## src/rtl/rr_mux_sched_pkg.sv

```systemverilog
// Shared types and helpers for the round-robin scheduler.
// The optional packet-lock feature is enabled with RR_MUX_SCHED_LOCK_EN.
package rr_mux_sched_pkg;

  typedef enum logic {EMPTY, FULL} state_t;

  // Pointer/source index width; never narrower than one bit.
  function automatic int ptr_width(input int n);
    return (n < 2) ? 1 : $clog2(n);
  endfunction

endpackage

```

## src/rtl/rr_mux_sched_arb.sv

```systemverilog
// Combinational rotating-priority picker: first asserted valid at or
// after ptr, wrapping modulo p_nreqs.
module rr_mux_sched_arb
  import rr_mux_sched_pkg::*;
#(
  parameter int p_nreqs = 4,
  localparam int c_sbits = ptr_width(p_nreqs)
) (
  input  logic [p_nreqs-1:0]  in_val,
  input  logic [c_sbits-1:0]  ptr,
  output logic [c_sbits-1:0]  grant,
  output logic                gnt_val
);

  int   idx;
  logic found;

  always_comb begin
    grant = '0;
    found = 1'b0;
    idx   = 0;
    for (int k = 0; k < p_nreqs; k++) begin
      idx = int'(ptr) + k;
      if (idx >= p_nreqs) idx = idx - p_nreqs;
      if (!found && in_val[c_sbits'(idx)]) begin
        found = 1'b1;
        grant = c_sbits'(idx);
      end
    end
  end

  assign gnt_val = |in_val;

endmodule

```

## src/rtl/rr_mux_sched.sv

```systemverilog
// Round-robin scheduler muxing p_nreqs val/rdy requesters into one
// registered output channel. Define RR_MUX_SCHED_LOCK_EN for packet lock.
module rr_mux_sched
  import rr_mux_sched_pkg::*;
#(
  parameter int p_nbits = 32,
  parameter int p_nreqs = 4,
  localparam int c_sbits = ptr_width(p_nreqs)
) (
  input  logic                        clk,
  input  logic                        reset,
  input  logic [p_nreqs-1:0]          in_val,
  output logic [p_nreqs-1:0]          in_rdy,
  input  logic [p_nreqs*p_nbits-1:0]  in_msg,
`ifdef RR_MUX_SCHED_LOCK_EN
  input  logic [p_nreqs-1:0]          in_last,
`endif
  output logic                        out_val,
  input  logic                        out_rdy,
  output logic [p_nbits-1:0]          out_msg,
  output logic [c_sbits-1:0]          out_src
);

  state_t               state;
  logic [c_sbits-1:0]   ptr;
  logic [c_sbits-1:0]   arb_ptr;
  logic [c_sbits-1:0]   grant;
  logic [c_sbits-1:0]   next_ptr;
  logic [p_nreqs-1:0]   arb_val;
  logic                 gnt_val;
  logic                 can_accept;
  logic                 xfer;

`ifdef RR_MUX_SCHED_LOCK_EN
  logic                 lock;
  logic [c_sbits-1:0]   lock_id;
  logic                 grant_last;

  // While locked, only the owning requester is visible to the picker.
  always_comb begin
    arb_val = in_val;
    arb_ptr = ptr;
    if (lock) begin
      arb_val = in_val & (p_nreqs'(1) << lock_id);
      arb_ptr = lock_id;
    end
  end

  assign grant_last = in_last[grant];
`else
  assign arb_val = in_val;
  assign arb_ptr = ptr;
`endif

  rr_mux_sched_arb #(.p_nreqs(p_nreqs)) arb (
    .in_val  (arb_val),
    .ptr     (arb_ptr),
    .grant   (grant),
    .gnt_val (gnt_val)
  );

  assign can_accept = (state == EMPTY) | out_rdy;
  assign xfer       = reset & can_accept & gnt_val;
  assign out_val    = (state == FULL);
  assign next_ptr   = (grant == c_sbits'(p_nreqs - 1)) ? '0 : grant + 1'b1;

  always_comb begin
    in_rdy = '0;
    if (xfer) in_rdy[grant] = 1'b1;
  end

  // Dequeue and enqueue can coincide, in which case the register stays FULL.
  always_ff @(posedge clk) begin
    if (!reset) begin
      state   <= EMPTY;
      out_msg <= '0;
      out_src <= '0;
      ptr     <= '0;
`ifdef RR_MUX_SCHED_LOCK_EN
      lock    <= 1'b0;
      lock_id <= '0;
`endif
    end else begin
      if (xfer) begin
        state   <= FULL;
        out_msg <= in_msg[int'(grant)*p_nbits +: p_nbits];
        out_src <= grant;
`ifdef RR_MUX_SCHED_LOCK_EN
        if (grant_last) begin
          lock <= 1'b0;
          ptr  <= next_ptr;
        end else begin
          lock    <= 1'b1;
          lock_id <= grant;
        end
`else
        ptr <= next_ptr;
`endif
      end else if (out_rdy) begin
        state <= EMPTY;
      end
    end
  end

endmodule

```

## config.mk

```make
export PLATFORM = ihp-sg13g2
export DESIGN_NAME = rr_mux_sched
export DESIGN_NICKNAME = d
export VERILOG_FILES = /design/src/rtl/rr_mux_sched_pkg.sv /design/src/rtl/rr_mux_sched_arb.sv /design/src/rtl/rr_mux_sched.sv
export SDC_FILE = /design/constraint.sdc
export NUM_CORES = 1
export LEC_CHECK = 0
export BUFFER_PORTS_ARGS = -buffer_cell sg13g2_buf_2
export CAP_MARGIN = 20
export CORE_MARGIN = 20
export CORE_UTILIZATION = 46
export CTS_CLUSTER_SIZE = 4
export DETAILED_ROUTE_END_ITERATION = 10
export GPL_ROUTABILITY_DRIVEN = 0
export PLACE_DENSITY_LB_ADDON = 0.25
export SETUP_SLACK_MARGIN = 0.15
export SYNTH_ARGS = -nofsm -noshare
export SYNTH_HDL_FRONTEND = slang
export SYNTH_HIERARCHICAL = 1
export SYNTH_SLANG_ARGS = --single-unit
```

## constraint.sdc

```tcl
create_clock -name clk -period 1.6 [get_ports clk]
set_clock_uncertainty 0.05 [all_clocks]
set_input_delay 0.24 -clock clk [delete_from_list [all_inputs] [get_ports clk]]
set_output_delay 0.24 -clock clk [all_outputs]
set_load 0.01 [all_outputs]
```

# After elaboration in Yosys (flattened, before gate mapping)
# Index checks and enable logic that the tools add are counted.
# word_totals
ff_bits	37
elab_cells	66
# classes
add_sub_neg	8
n_lt_le_gt_ge	10
eq_ne	1
shift	1
n_mux	29
bitwise	4
reduce_logical	9
# ops
operator	count
$shiftx A128 B8 Y32	1
$mux W2	9
$lt A2 B4 Y1 const B	4
$mux W1	14
$ge A3 B3 Y1 const B	3
$bmux W1 S2	4
$sub A2 B1 Y2 const B	4
$add A2 B2 Y3 const B	2
$logic_and A1 B1 Y1	4
$mux W4	1
$reduce_or A4 Y1	1
$add A2 B1 Y3 const B	1
$ge A2 B3 Y1 const B	1
$logic_not A1 Y1	3
$lt A2 B3 Y1 const B	1
$add A2 B1 Y2 const B	1
$and A1 B1 Y1	2
$demux W1 S2	1
$eq A2 B2 Y1 const B	1
$ge A2 B1 Y1 const B	1
$reduce_bool A2 Y1	1
$not A1 Y1	1
$or A1 B1 Y1	1

# Depth between registers and ports, before layout
# Gate-level depths: netlist (run 1).
# depth
word_depth	20
depth_mapped	8
mapped_depth_nobuf	6

# Hierarchy
# Netlist (run 1), hierarchy kept.
# modules_own_cells
mod	instances	cells_per_inst	area_per_inst_um2	seq_area_each_um2
rr_mux_sched	1	215	4552.3	1812.6
rr_mux_sched_arb	1	14	136.1	0.0

# Worst setup path after synthesis (run 1)
# Ideal clock, no wire load.
# synth_timing
kind	register to output
from	register ptr[1], in the netlist arb_ptr[1]
to	output port in_rdy[1]
arrival_ps	1106
setup_slack_ps	204
stages_incl_launch_ff	7
n_path_buf	2
cell_sequence	dfrbpq_1 > mux2_1 > a221oi_1 > buf_16 > buf_16 > nand3_1 > nor2_1
# synth_between
elab_chain_cells	20
# synth_lines
element	line	rtl
from (decl)	rr_mux_sched.sv:25	logic [c_sbits-1:0] ptr;
from (signal assigned)	rr_mux_sched.sv:97	ptr <= next_ptr;
branches (longest 14 deep; another with $add A2 B1 Y3)	-	
$mux W2 (*)	rr_mux_sched_arb.sv:25	if (!found && in_val[c_sbits'(idx)]) begin
named net grant[0]	rr_mux_sched.sv:27	logic [c_sbits-1:0] grant;
$lt A2 B3 Y1 (implied by the code) or $ge A2 B1 Y1 (tied branches)	rr_mux_sched.sv:69	if (xfer) in_rdy[grant] = 1'b1;
$logic_and A1 B1 Y1 (implied by the code)	rr_mux_sched.sv:69	
$mux W1 (implied by the code)	rr_mux_sched.sv:69	
$demux W1 S2 (*)	rr_mux_sched.sv:69	
$mux W4 (*)	rr_mux_sched.sv:69	
to (decl)	rr_mux_sched.sv:13	output logic [p_nreqs-1:0] in_rdy,
# Mark *: on every way through the listed nets, which the timed path passes. The select of a mux whose other input is x is not followed.

# Final worst setup path (run 1)
# layout_timing
from	register ptr[1], in the netlist arb_ptr[1]
to	register out_src[0]
# layout_between
elab_chain_cells	15
# layout_lines
element	line	rtl
branches (longest 14 deep; another with $add A2 B1 Y3)	-	
$mux W2 (*)	rr_mux_sched_arb.sv:25	
named net grant[0]	rr_mux_sched.sv:27	
to (signal assigned)	rr_mux_sched.sv:87	out_src <= grant;
to (decl)	rr_mux_sched.sv:21	output logic [c_sbits-1:0] out_src
# Marks and branches as above.
# A chain may end at the register's enable or synchronous reset.

==> flow_summary.yaml, run 1 <==
status:
  status: "finished with violations"
  violations: "negative setup slack"
critical_path:
  rr_worst_depth: 12
  cp-start-kind: "flop"
  worstPathRequired_ps: 1650
  startpoint: "arb_ptr[1]"
  endpoint: "out_src[0]"
  worstReg2RegStart: "arb_ptr[1]"
  cpMaxStageDelayCell: "a221oi_1"
  rr_endpoint: "out_src[0]"
  arrival_ps: 1670
  criticalPathCategory: "flop to flop"
  path_cells: "mux2_1, a221oi_1, buf_4, nand3_1, buf_1, buf_1, buf_1, buf_1, buf_1, buf_2, buf_8, a21oi_2"
  critPathMaxStageDelay_ps: 220
  crit_path_max_fanout: 3
  cp-end-kind: "flop"
  reg2reg_slack_ps: -20
  path_common_cell: "buf_1"
placement:
  place_ws_ps: 60.9
  port_buffers: 173
  dp_cells: 449
  hpwl_um: 11300
finish:
  fillers: 463
  drive_above_1_share: 0.425
  multi_input_area_um2: 2380
  fin_cells: 478
  layout.nets: 612
  n_antenna_cell: 0
  utilization: 0.712
  regArea_um2: 1810
  syn2layout_area_growth_pct: 43.9
drt:
  drt_iter0_markers: 136
  dr_total_vias: 2570
  postRouteAntennaNets: 0
  vias_per_cell: 5.38
  drt_wl_total_um: 13700
  first_pass_iters: 4
  drc_errors: 0
  wl_per_cell_um: 28.7
die:
  std_cell_rows: 25
  initial_core_util: 0.495
  top_level_ports: 174
  taps: 0
  die_w_um: 141
  core_area_um2: 9480
  dieArea_um2: 19900
  die_y_um: 141
pwr:
  leakage_uw: 0.219
  total_power_uw: 2650
  cellPowerDensity_nw_per_um2: 392
  ir_drop_v: 0.00459
grt:
  grt_usage: 0.0910
  grt_first_pass_wirelength_um: 19400
  grt_max_degree: 9
  first_global_vias: 2689
  antenna_found_initial: 0
  grt-ovfl-total: 0
yosys:
  synthCells: 229
  synth_seq_cells: 37
  synthTopCellsByCount: "dfrbpq_1, o21ai_1, nand3_1, mux4_1, nand2_1"
  yosys.area.top_type: "dfrbpq_1"
  syn_area_um2: 4690
  synthTopCellsByArea: "dfrbpq_1, mux4_1, o21ai_1, nand3_1, nand2_1"
  synth.avg_cell_area_um2: 20.5
  synth_top_area_frac: 0.387
  ys_types: 25
  dominantRegCellSynth: "dfrbpq_1"
  ys_seq_area_frac: 0.387
  yosysWarnings: 4
worst_hold_path:
  holdPathStages: 3
  min-delay-path-class: "primary input to flop"
clock_tree:
  cts_root_buf: "buf_4"
  cts_tree: "built"
  clockBufferDepth: 2
  cts_buffers: 9
  cts.sinks: 37
  clkTransAtPathRegs_ps: 40
  postCtsHoldBufs: 0
  htreeDepth: 3
  clk_latency_ps: 220
timing:
  period_minus_slack_ps: 1620
  fmax_mhz: 617
  tightest_slew_ps: 222
  post-route-period-util: 1.01
  final-hold-violation-count: 0
  max_slew_margin: 0.911
  rsz0062_at_grt: "yes"
  holdWs_ps: 154
  finalSetupViolCount: 1
  setup_ws_ps: -21.8
  drv_fanout: 0
  slew_viol_final: 0
job:
  cap_violations: 0
-- stage by stage --
stage / setup TNS (ps) / instance area, um^2
3_3_place_gp: 0 / 6360
3_5_place_dp: 0 / 6360
2_1_floorplan: 0 / 4950
5_1_grt: -487 / 6750
6_report: -21.8 / 6750
4_1_cts: 0 / 6640
-- cell usage in the layout (no fill, tap or decap), types with 2 or more instances in the layout --
| master | n |
|---|---|
| a21oi_1 | 7 |
| and2_1 | 2 |
| buf_1 | 35 |
| buf_2 | 177 |
| buf_4 | 15 |
| buf_8 | 5 |
| dfrbpq_1 | 36 |
| inv_1 | 9 |
| mux4_1 | 32 |
| nand2_1 | 32 |
| nand2b_1 | 3 |
| nand3_1 | 34 |
| nor2_1 | 4 |
| nor3_1 | 2 |
| o21ai_1 | 37 |
| tiehi | 37 |
-- flip-flops by register name (all words and copies together), names as in the netlist --
signal and flops:
arb_ptr 2, out_src 2, out_val 1, out_msg 32
-- per-layer routing --
| metal | track usage | vias up | wire [um] |
|---|---|---|---|
| Metal3 | 0.130 | 36 | 5410 |
| Metal4 | 0.00190 | 0 | 245 |
| Metal2 | 0.248 | 1157 | 8050 |
| Metal5 | 0 | - | 0 |
| Metal1 | - | 1377 | - |
-- area by class of cell --
class                   instances  area share
repair buffers                224       0.313
multi-input cells             162       0.352
tie cells                      37      0.0398
clock inverters                 3     0.00242
inverters                       6     0.00484
flip-flops and latches         37       0.269
clock buffers                   9      0.0194
-- power breakdown --
part / total (uW) / internal, uW / switching (uW)
sequential: 1440 / 1400 / 38.1
combinational: 783 / 464 / 319
clock: 425 / 211 / 213
total: 2650 / 2080 / 570
-- worst max-delay path: cells and delay by family, from the launching register on --
| family | cells | cell delay (ps) |
|---|---|---|
| flops | 1 | 200 |
| buf+inv | 8 | 660 |
| mux | 1 | 160 |
| simple gates | 1 | 150 |
| compound gates | 2 | 270 |
-- worst min path at each step --
stage,startpoint,end,slack (ps)
after floorplan,arb_ptr[0],arb_ptr[0],240
after global placement,out_msg[28],out_msg[28],230
after global routing,reset,out_val,170
final,reset,out_val,150
after CTS,reset,out_val,140
after detailed placement,out_msg[1],out_msg[1],230
-- kinds of logic (layout without fill, tap and decap cells) --
logic type | Yosys count | in the layout | share of synthesized area
and+or+nand+nor | 82 | 82 | 0.148
AOI/OAI and AO/OA | 46 | 46 | 0.0902
DFF | 37 | 37 | 0.387
muxes | 33 | 33 | 0.264
buffers and inverters | 29 | 242 | 0.106
other | 1 | 37 | 0.00155
xor gates and xnor gates | 1 | 1 | 0.00310
-- what timing repair did --
| item | 4_1_cts | 5_1_grt |
|---|---|---|
| setup endpoints to repair | 19 | 25 |
| resized for setup | 4 | 13 |
| pin swaps | 1 | 1 |
| setup buffers | 15 | 2 |
No activity file was read; power rests on OpenSTA's default activity.
==> inputs of run 2 (changes only) <==
CORE_UTILIZATION = 45   (was 46)
SYNTH_HIERARCHICAL = unset   (was 1)
==> run 2 against run 1 <==
The run now ends clean. Clock power fell by 3%. Routed wire length fell by 1.8%. Count of clock-buffer cells in the layout did not move. Synthesized area fell by 9.9%. Die area fell by 5.7%. Sequential share of layout area rose by 0.056 points. Sequential cell count did not move. Register-to-register slack improved by 200 ps. Combinational power rose by 18%. Largest cell class is now non-clock buffers.
==> flow_summary.yaml, run 2 <==
clock_tree:
  clk_latency_ps: 210
  cts_buffers: 9
  cts_root_buf: "buf_4"
  cts_tree: "built"
  htreeDepth: 3
  cts.sinks: 37
  clockBufferDepth: 2
  postCtsHoldBufs: 0
  clkTransAtPathRegs_ps: 40
die:
  die_y_um: 137
  taps: 0
  dieArea_um2: 18700
  die_w_um: 137
  std_cell_rows: 24
  initial_core_util: 0.483
  core_area_um2: 8750
  top_level_ports: 174
worst_hold_path:
  min-delay-path-class: "primary input to flop"
  worstHoldStart: "reset"
grt:
  grt_first_pass_wirelength_um: 18900
  first_global_vias: 2686
  antenna_found_initial: 0
  grt-ovfl-total: 0
  grt_max_degree: 9
  grt_usage: 0.0912
pwr:
  leakage_uw: 0.184
  cellPowerDensity_nw_per_um2: 420
  internal_power_uw: 2170
  clkPwrFrac: 0.146
  swShare: 0.233
  power_switching_uw: 659
  seq_power_share: 0.526
  combPwrFrac: 0.328
  ir_drop_v: 0.00618
yosys:
  synthTopCellsByArea: "dfrbpq_1, mux2_1, a21oi_1, a22oi_1, nor2b_1"
  yosys.area.top_type: "dfrbpq_1"
  synth_seq_cells: 37
  synth.avg_cell_area_um2: 16.4
  yosysWarnings: 1
  synthTopCellsByCount: "a21oi_1, dfrbpq_1, nor2b_1, o21ai_1, a22oi_1"
  ys_types: 22
  yosysMostFrequentCell: "a21oi_1"
  ys_seq_area_frac: 0.429
  synth_top_area_frac: 0.429
  syn_area_um2: 4220
  dominantRegCellSynth: "dfrbpq_1"
  synthCells: 258
critical_path:
  arrival_ps: 1170
  cp-end-kind: "primary output"
  cp-start-kind: "flop"
  worstPathRequired_ps: 1310
  criticalPathCategory: "flop to primary output"
  path_cells: "inv_1, a21o_1, a22oi_1, and3_2, nor2b_2, buf_2"
  cpMaxStageDelayCell: "and3_2"
  crit_path_max_fanout: 4
  critPathMaxStageDelay_ps: 220
  startpoint: "arb_ptr[0]"
  worstReg2RegStart: "arb_ptr[0]"
  reg2reg_slack_ps: 180
finish:
  final_cell_mix: "buf_2, a21oi_1, tiehi"
  n_antenna_cell: 0
  drive_above_1_share: 0.441
  largest_reg_flops: 32
  mostFrequentLayoutCell: "buf_2"
  fin_area_um2: 6740
  fin_cells: 515
  regMostFlops: "out_msg"
  fillers: 390
  syn2layout_area_growth_pct: 59.6
  utilization: 0.770
  layout.nets: 649
timing:
  period_minus_slack_ps: 1460
  tightest_slew_ps: 270
  rsz0062_at_grt: "yes"
  fmax_mhz: 687
  max_slew_margin: 0.892
  finalSetupViolCount: 0
  holdWs_ps: 169
  final-hold-violation-count: 0
  post-route-period-util: 0.910
  slew_viol_final: 0
  drv_fanout: 0
  setup_tns_ps: 0
status:
  status: "finished clean"
drt:
  drc_errors: 0
  vias_per_cell: 5.28
  wl_per_cell_um: 26.1
  drt_wl_total_um: 13500
  drt_iter0_markers: 195
  postRouteAntennaNets: 0
  dr_total_vias: 2720
  first_pass_iters: 4
placement:
  hpwl_um: 11000
  place_area_um2: 6120
  dp_cells: 482
  port_buffers: 173
job:
  cap_violations: 0
## run 2: changes by cell type after synthesis, moves of 5 or more
cell and change:
mux2_1 +31, nor2b_1 +36, nand3_1 -34, nand2_1 -30
a22oi_1 +33, mux4_1 -32, buf_2 +13, a21oi_1 +32
buf_8 -5
## run 2: worst max-delay path, delay by kind of cell, from the launching register on
| family | cells | cell delay (ps) |
|---|---|---|
| buffers and inverters | 2 | 140 |
| DFF | 1 | 200 |
| AOI/OAI and AO/OA | 2 | 290 |
| and+or+nand+nor | 2 | 330 |
## run 2: what timing repair did
action	CTS	global route
setup buffers	12	9
setup endpoints to repair	4	36
resized for setup	7	49
pin swaps	3	8
## run 2: worst paths after layout
kind,to,depth (start not counted)
max,in_rdy[2],6
min,arb_ptr[1],3
max reg2reg,out_msg[6],11
min reg2reg,out_msg[17],2
## run 2: cells by family (layout without fill, tap and decap cells)
kind of cell	count (synthesis)	after routing	share of synthesized area
DFF	37	37	0.429
other	1	37	0.00172
buffers and inverters	26	247	0.0645
AOI/OAI and AO/OA	108	108	0.247
and+or+nand+nor	53	53	0.117
xor gates and xnor gates	1	1	0.00344
muxes	32	32	0.137
## run 2: layout make-up
type | instances | area (um^2) | area share
timing repair buffer | 232 | 2320 | 0.344
tie | 37 | 269 | 0.0398
clock buffer | 9 | 131 | 0.0194
clock inverter | 3 | 16.3 | 0.00242
inverter | 3 | 16.3 | 0.00242
multi-input combinational | 194 | 2170 | 0.322
sequential | 37 | 1820 | 0.269
## run 2: per-layer routing
layer,track usage,routed length (um),up-vias
Metal3,0.130,5280,62
Metal4,0,339,6
Metal1,-,-,1451
Metal5,0,22,-
Metal2,0.250,7820,1201
## run 2: metrics by stage
stage               setup slack [ps]  power [uW]
finish                           144        2830
detailed placement               135        2250
CTS                              149        2700
floorplan                        283        1930
global placement                 194        2230
global route                    33.2        2950
## run 2: power by group through the flow
stage          combinational (uW)  sequential, uW  clock, uW
3_5_place_dp                  756            1500          0
6_report                      927            1490        412
3_3_place_gp                  740            1490          0
2_1_floorplan                 414            1520          0
4_1_cts                       789            1490        424
5_1_grt                      1000            1500        453
==> inputs of run 3 (changes only) <==
PLACE_DENSITY = 0.94   (was unset)
PLACE_DENSITY_LB_ADDON = unset   (was 0.25)
==> run 3 against run 2 <==
Via count rose by 0.96%. Sequential cell count is the same. Register-to-register slack about the same. Critical endpoint unchanged.
==> flow_summary.yaml, run 3 (synthesized netlist as in run 2, its figures left out) <==
drt:
  drt_iter0_markers: 209
  postRouteAntennaNets: 0
  vias_per_cell: 5.31
  drc_errors: 0
  dr_total_vias: 2746
  wl_per_cell_um: 26.2
  drt_wl_total_um: 13500
  first_pass_iters: 4
status:
  status: "finished clean"
timing:
  finalSetupViolCount: 0
  final-hold-violation-count: 0
  post-route-period-util: 0.922
  drv_fanout: 0
  rsz0062_at_grt: "yes"
  tightest_slew_ps: 284
  slew_viol_final: 0
  holdWs_ps: 151
  fmax_mhz: 678
  setup_tns_ps: 0
  max_slew_margin: 0.887
  period_minus_slack_ps: 1480
grt:
  antenna_found_initial: 0
  grt_first_pass_wirelength_um: 19600
  grt_max_degree: 9
  grt_usage: 0.0948
  grt-ovfl-total: 0
  first_global_vias: 2814
finish:
  regMostFlops: "out_msg"
  n_antenna_cell: 0
  drive_above_1_share: 0.426
  largest_reg_flops: 32
  fin_cells: 517
  fillers: 420
  final_cell_mix: "buf_2, a21oi_1, tiehi, buf_1, dfrbpq_1"
  utilization: 0.758
  layout.nets: 651
  syn2layout_area_growth_pct: 57.0
  mostFrequentLayoutCell: "buf_2"
placement:
  port_buffers: 173
  dp_cells: 489
  hpwl_um: 11400
clock_tree:
  clockBufferDepth: 2
  htreeDepth: 3
  cts_tree: "built"
  clk_latency_ps: 220
  postCtsHoldBufs: 0
  clkTransAtPathRegs_ps: 40
  cts_root_buf: "buf_4"
  cts_buffers: 9
  cts.sinks: 37
die:
  initial_core_util: 0.483
  die_w_um: 137
  core_area_um2: 8750
  dieArea_um2: 18700
  std_cell_rows: 24
  die_y_um: 137
  top_level_ports: 174
  taps: 0
critical_path:
  rr_worst_depth: 11
  worstPathRequired_ps: 1310
  arrival_ps: 1190
  cp-end-kind: "primary output"
  criticalPathCategory: "flop to primary output"
  crit_path_max_fanout: 5
  cp-start-kind: "flop"
worst_hold_path:
  holdPathStages: 3
  min-delay-path-class: "primary input to flop"
pwr:
  leakage_uw: 0.180
  total_power_uw: 2770
  ir_drop_v: 0.00523
  cellPowerDensity_nw_per_um2: 418
job:
  cap_violations: 0
## run 3: timing repair
item,CTS,global route
gates cloned,0,0
pin swaps,4,11
gates resized for setup,10,32
endpoints found under the setup margin,23,28
setup buffers,8,8
## run 3: worst paths after layout
kind / start / endpoint / slack, ps
max: arb_ptr[1] / in_rdy[2] / 120
min: reset / arb_ptr[0] / 150
max reg2reg: arb_ptr[1] / out_msg[9] / 180
min reg2reg: out_msg[20] / out_msg[20] / 290
## run 3: report_power, final
part / total [uW] / internal, uW / switching, uW
Combinational: 872 / 476 / 396
Sequential: 1490 / 1440 / 50.4
Clock: 414 / 211 / 202
Total: 2770 / 2130 / 649
## run 3: cell type report
class / count / area, um^2 / share of cell area
clock buffer: 9 / 131 / 0.0197
clock inverter: 3 / 16.3 / 0.00246
inverter: 3 / 18.1 / 0.00274
multi-input combinational: 194 / 2170 / 0.327
sequential: 37 / 1820 / 0.274
tie: 37 / 269 / 0.0405
timing repair buffer: 234 / 2210 / 0.333
## run 3: worst max-delay path: stages (launching register included)
cell and delay (ps):
dfrbpq_2 210, nand2_2 40, nand3b_1 90, a22oi_1 150
and3_2 200, buf_8 80, nor2b_2 100, buf_2 100
## run 3: metrics by stage
stage	setup WS, ps	instance area, um^2
after CTS	112	6410
after floorplan	283	4490
final	125	6630
after detailed placement	59.0	6180
after global placement	141	6180
after global routing	33.2	6630
## run 3: per-layer routing
layer   routed length (um)  up-vias  share of wire  global-route usage
Metal5                   0        -              0                   0
Metal4                 593        0          0.044                   0
Metal3                5510       82           0.41               0.138
Metal2                7430     1215           0.55               0.257
Metal1                   -     1449              -                   -
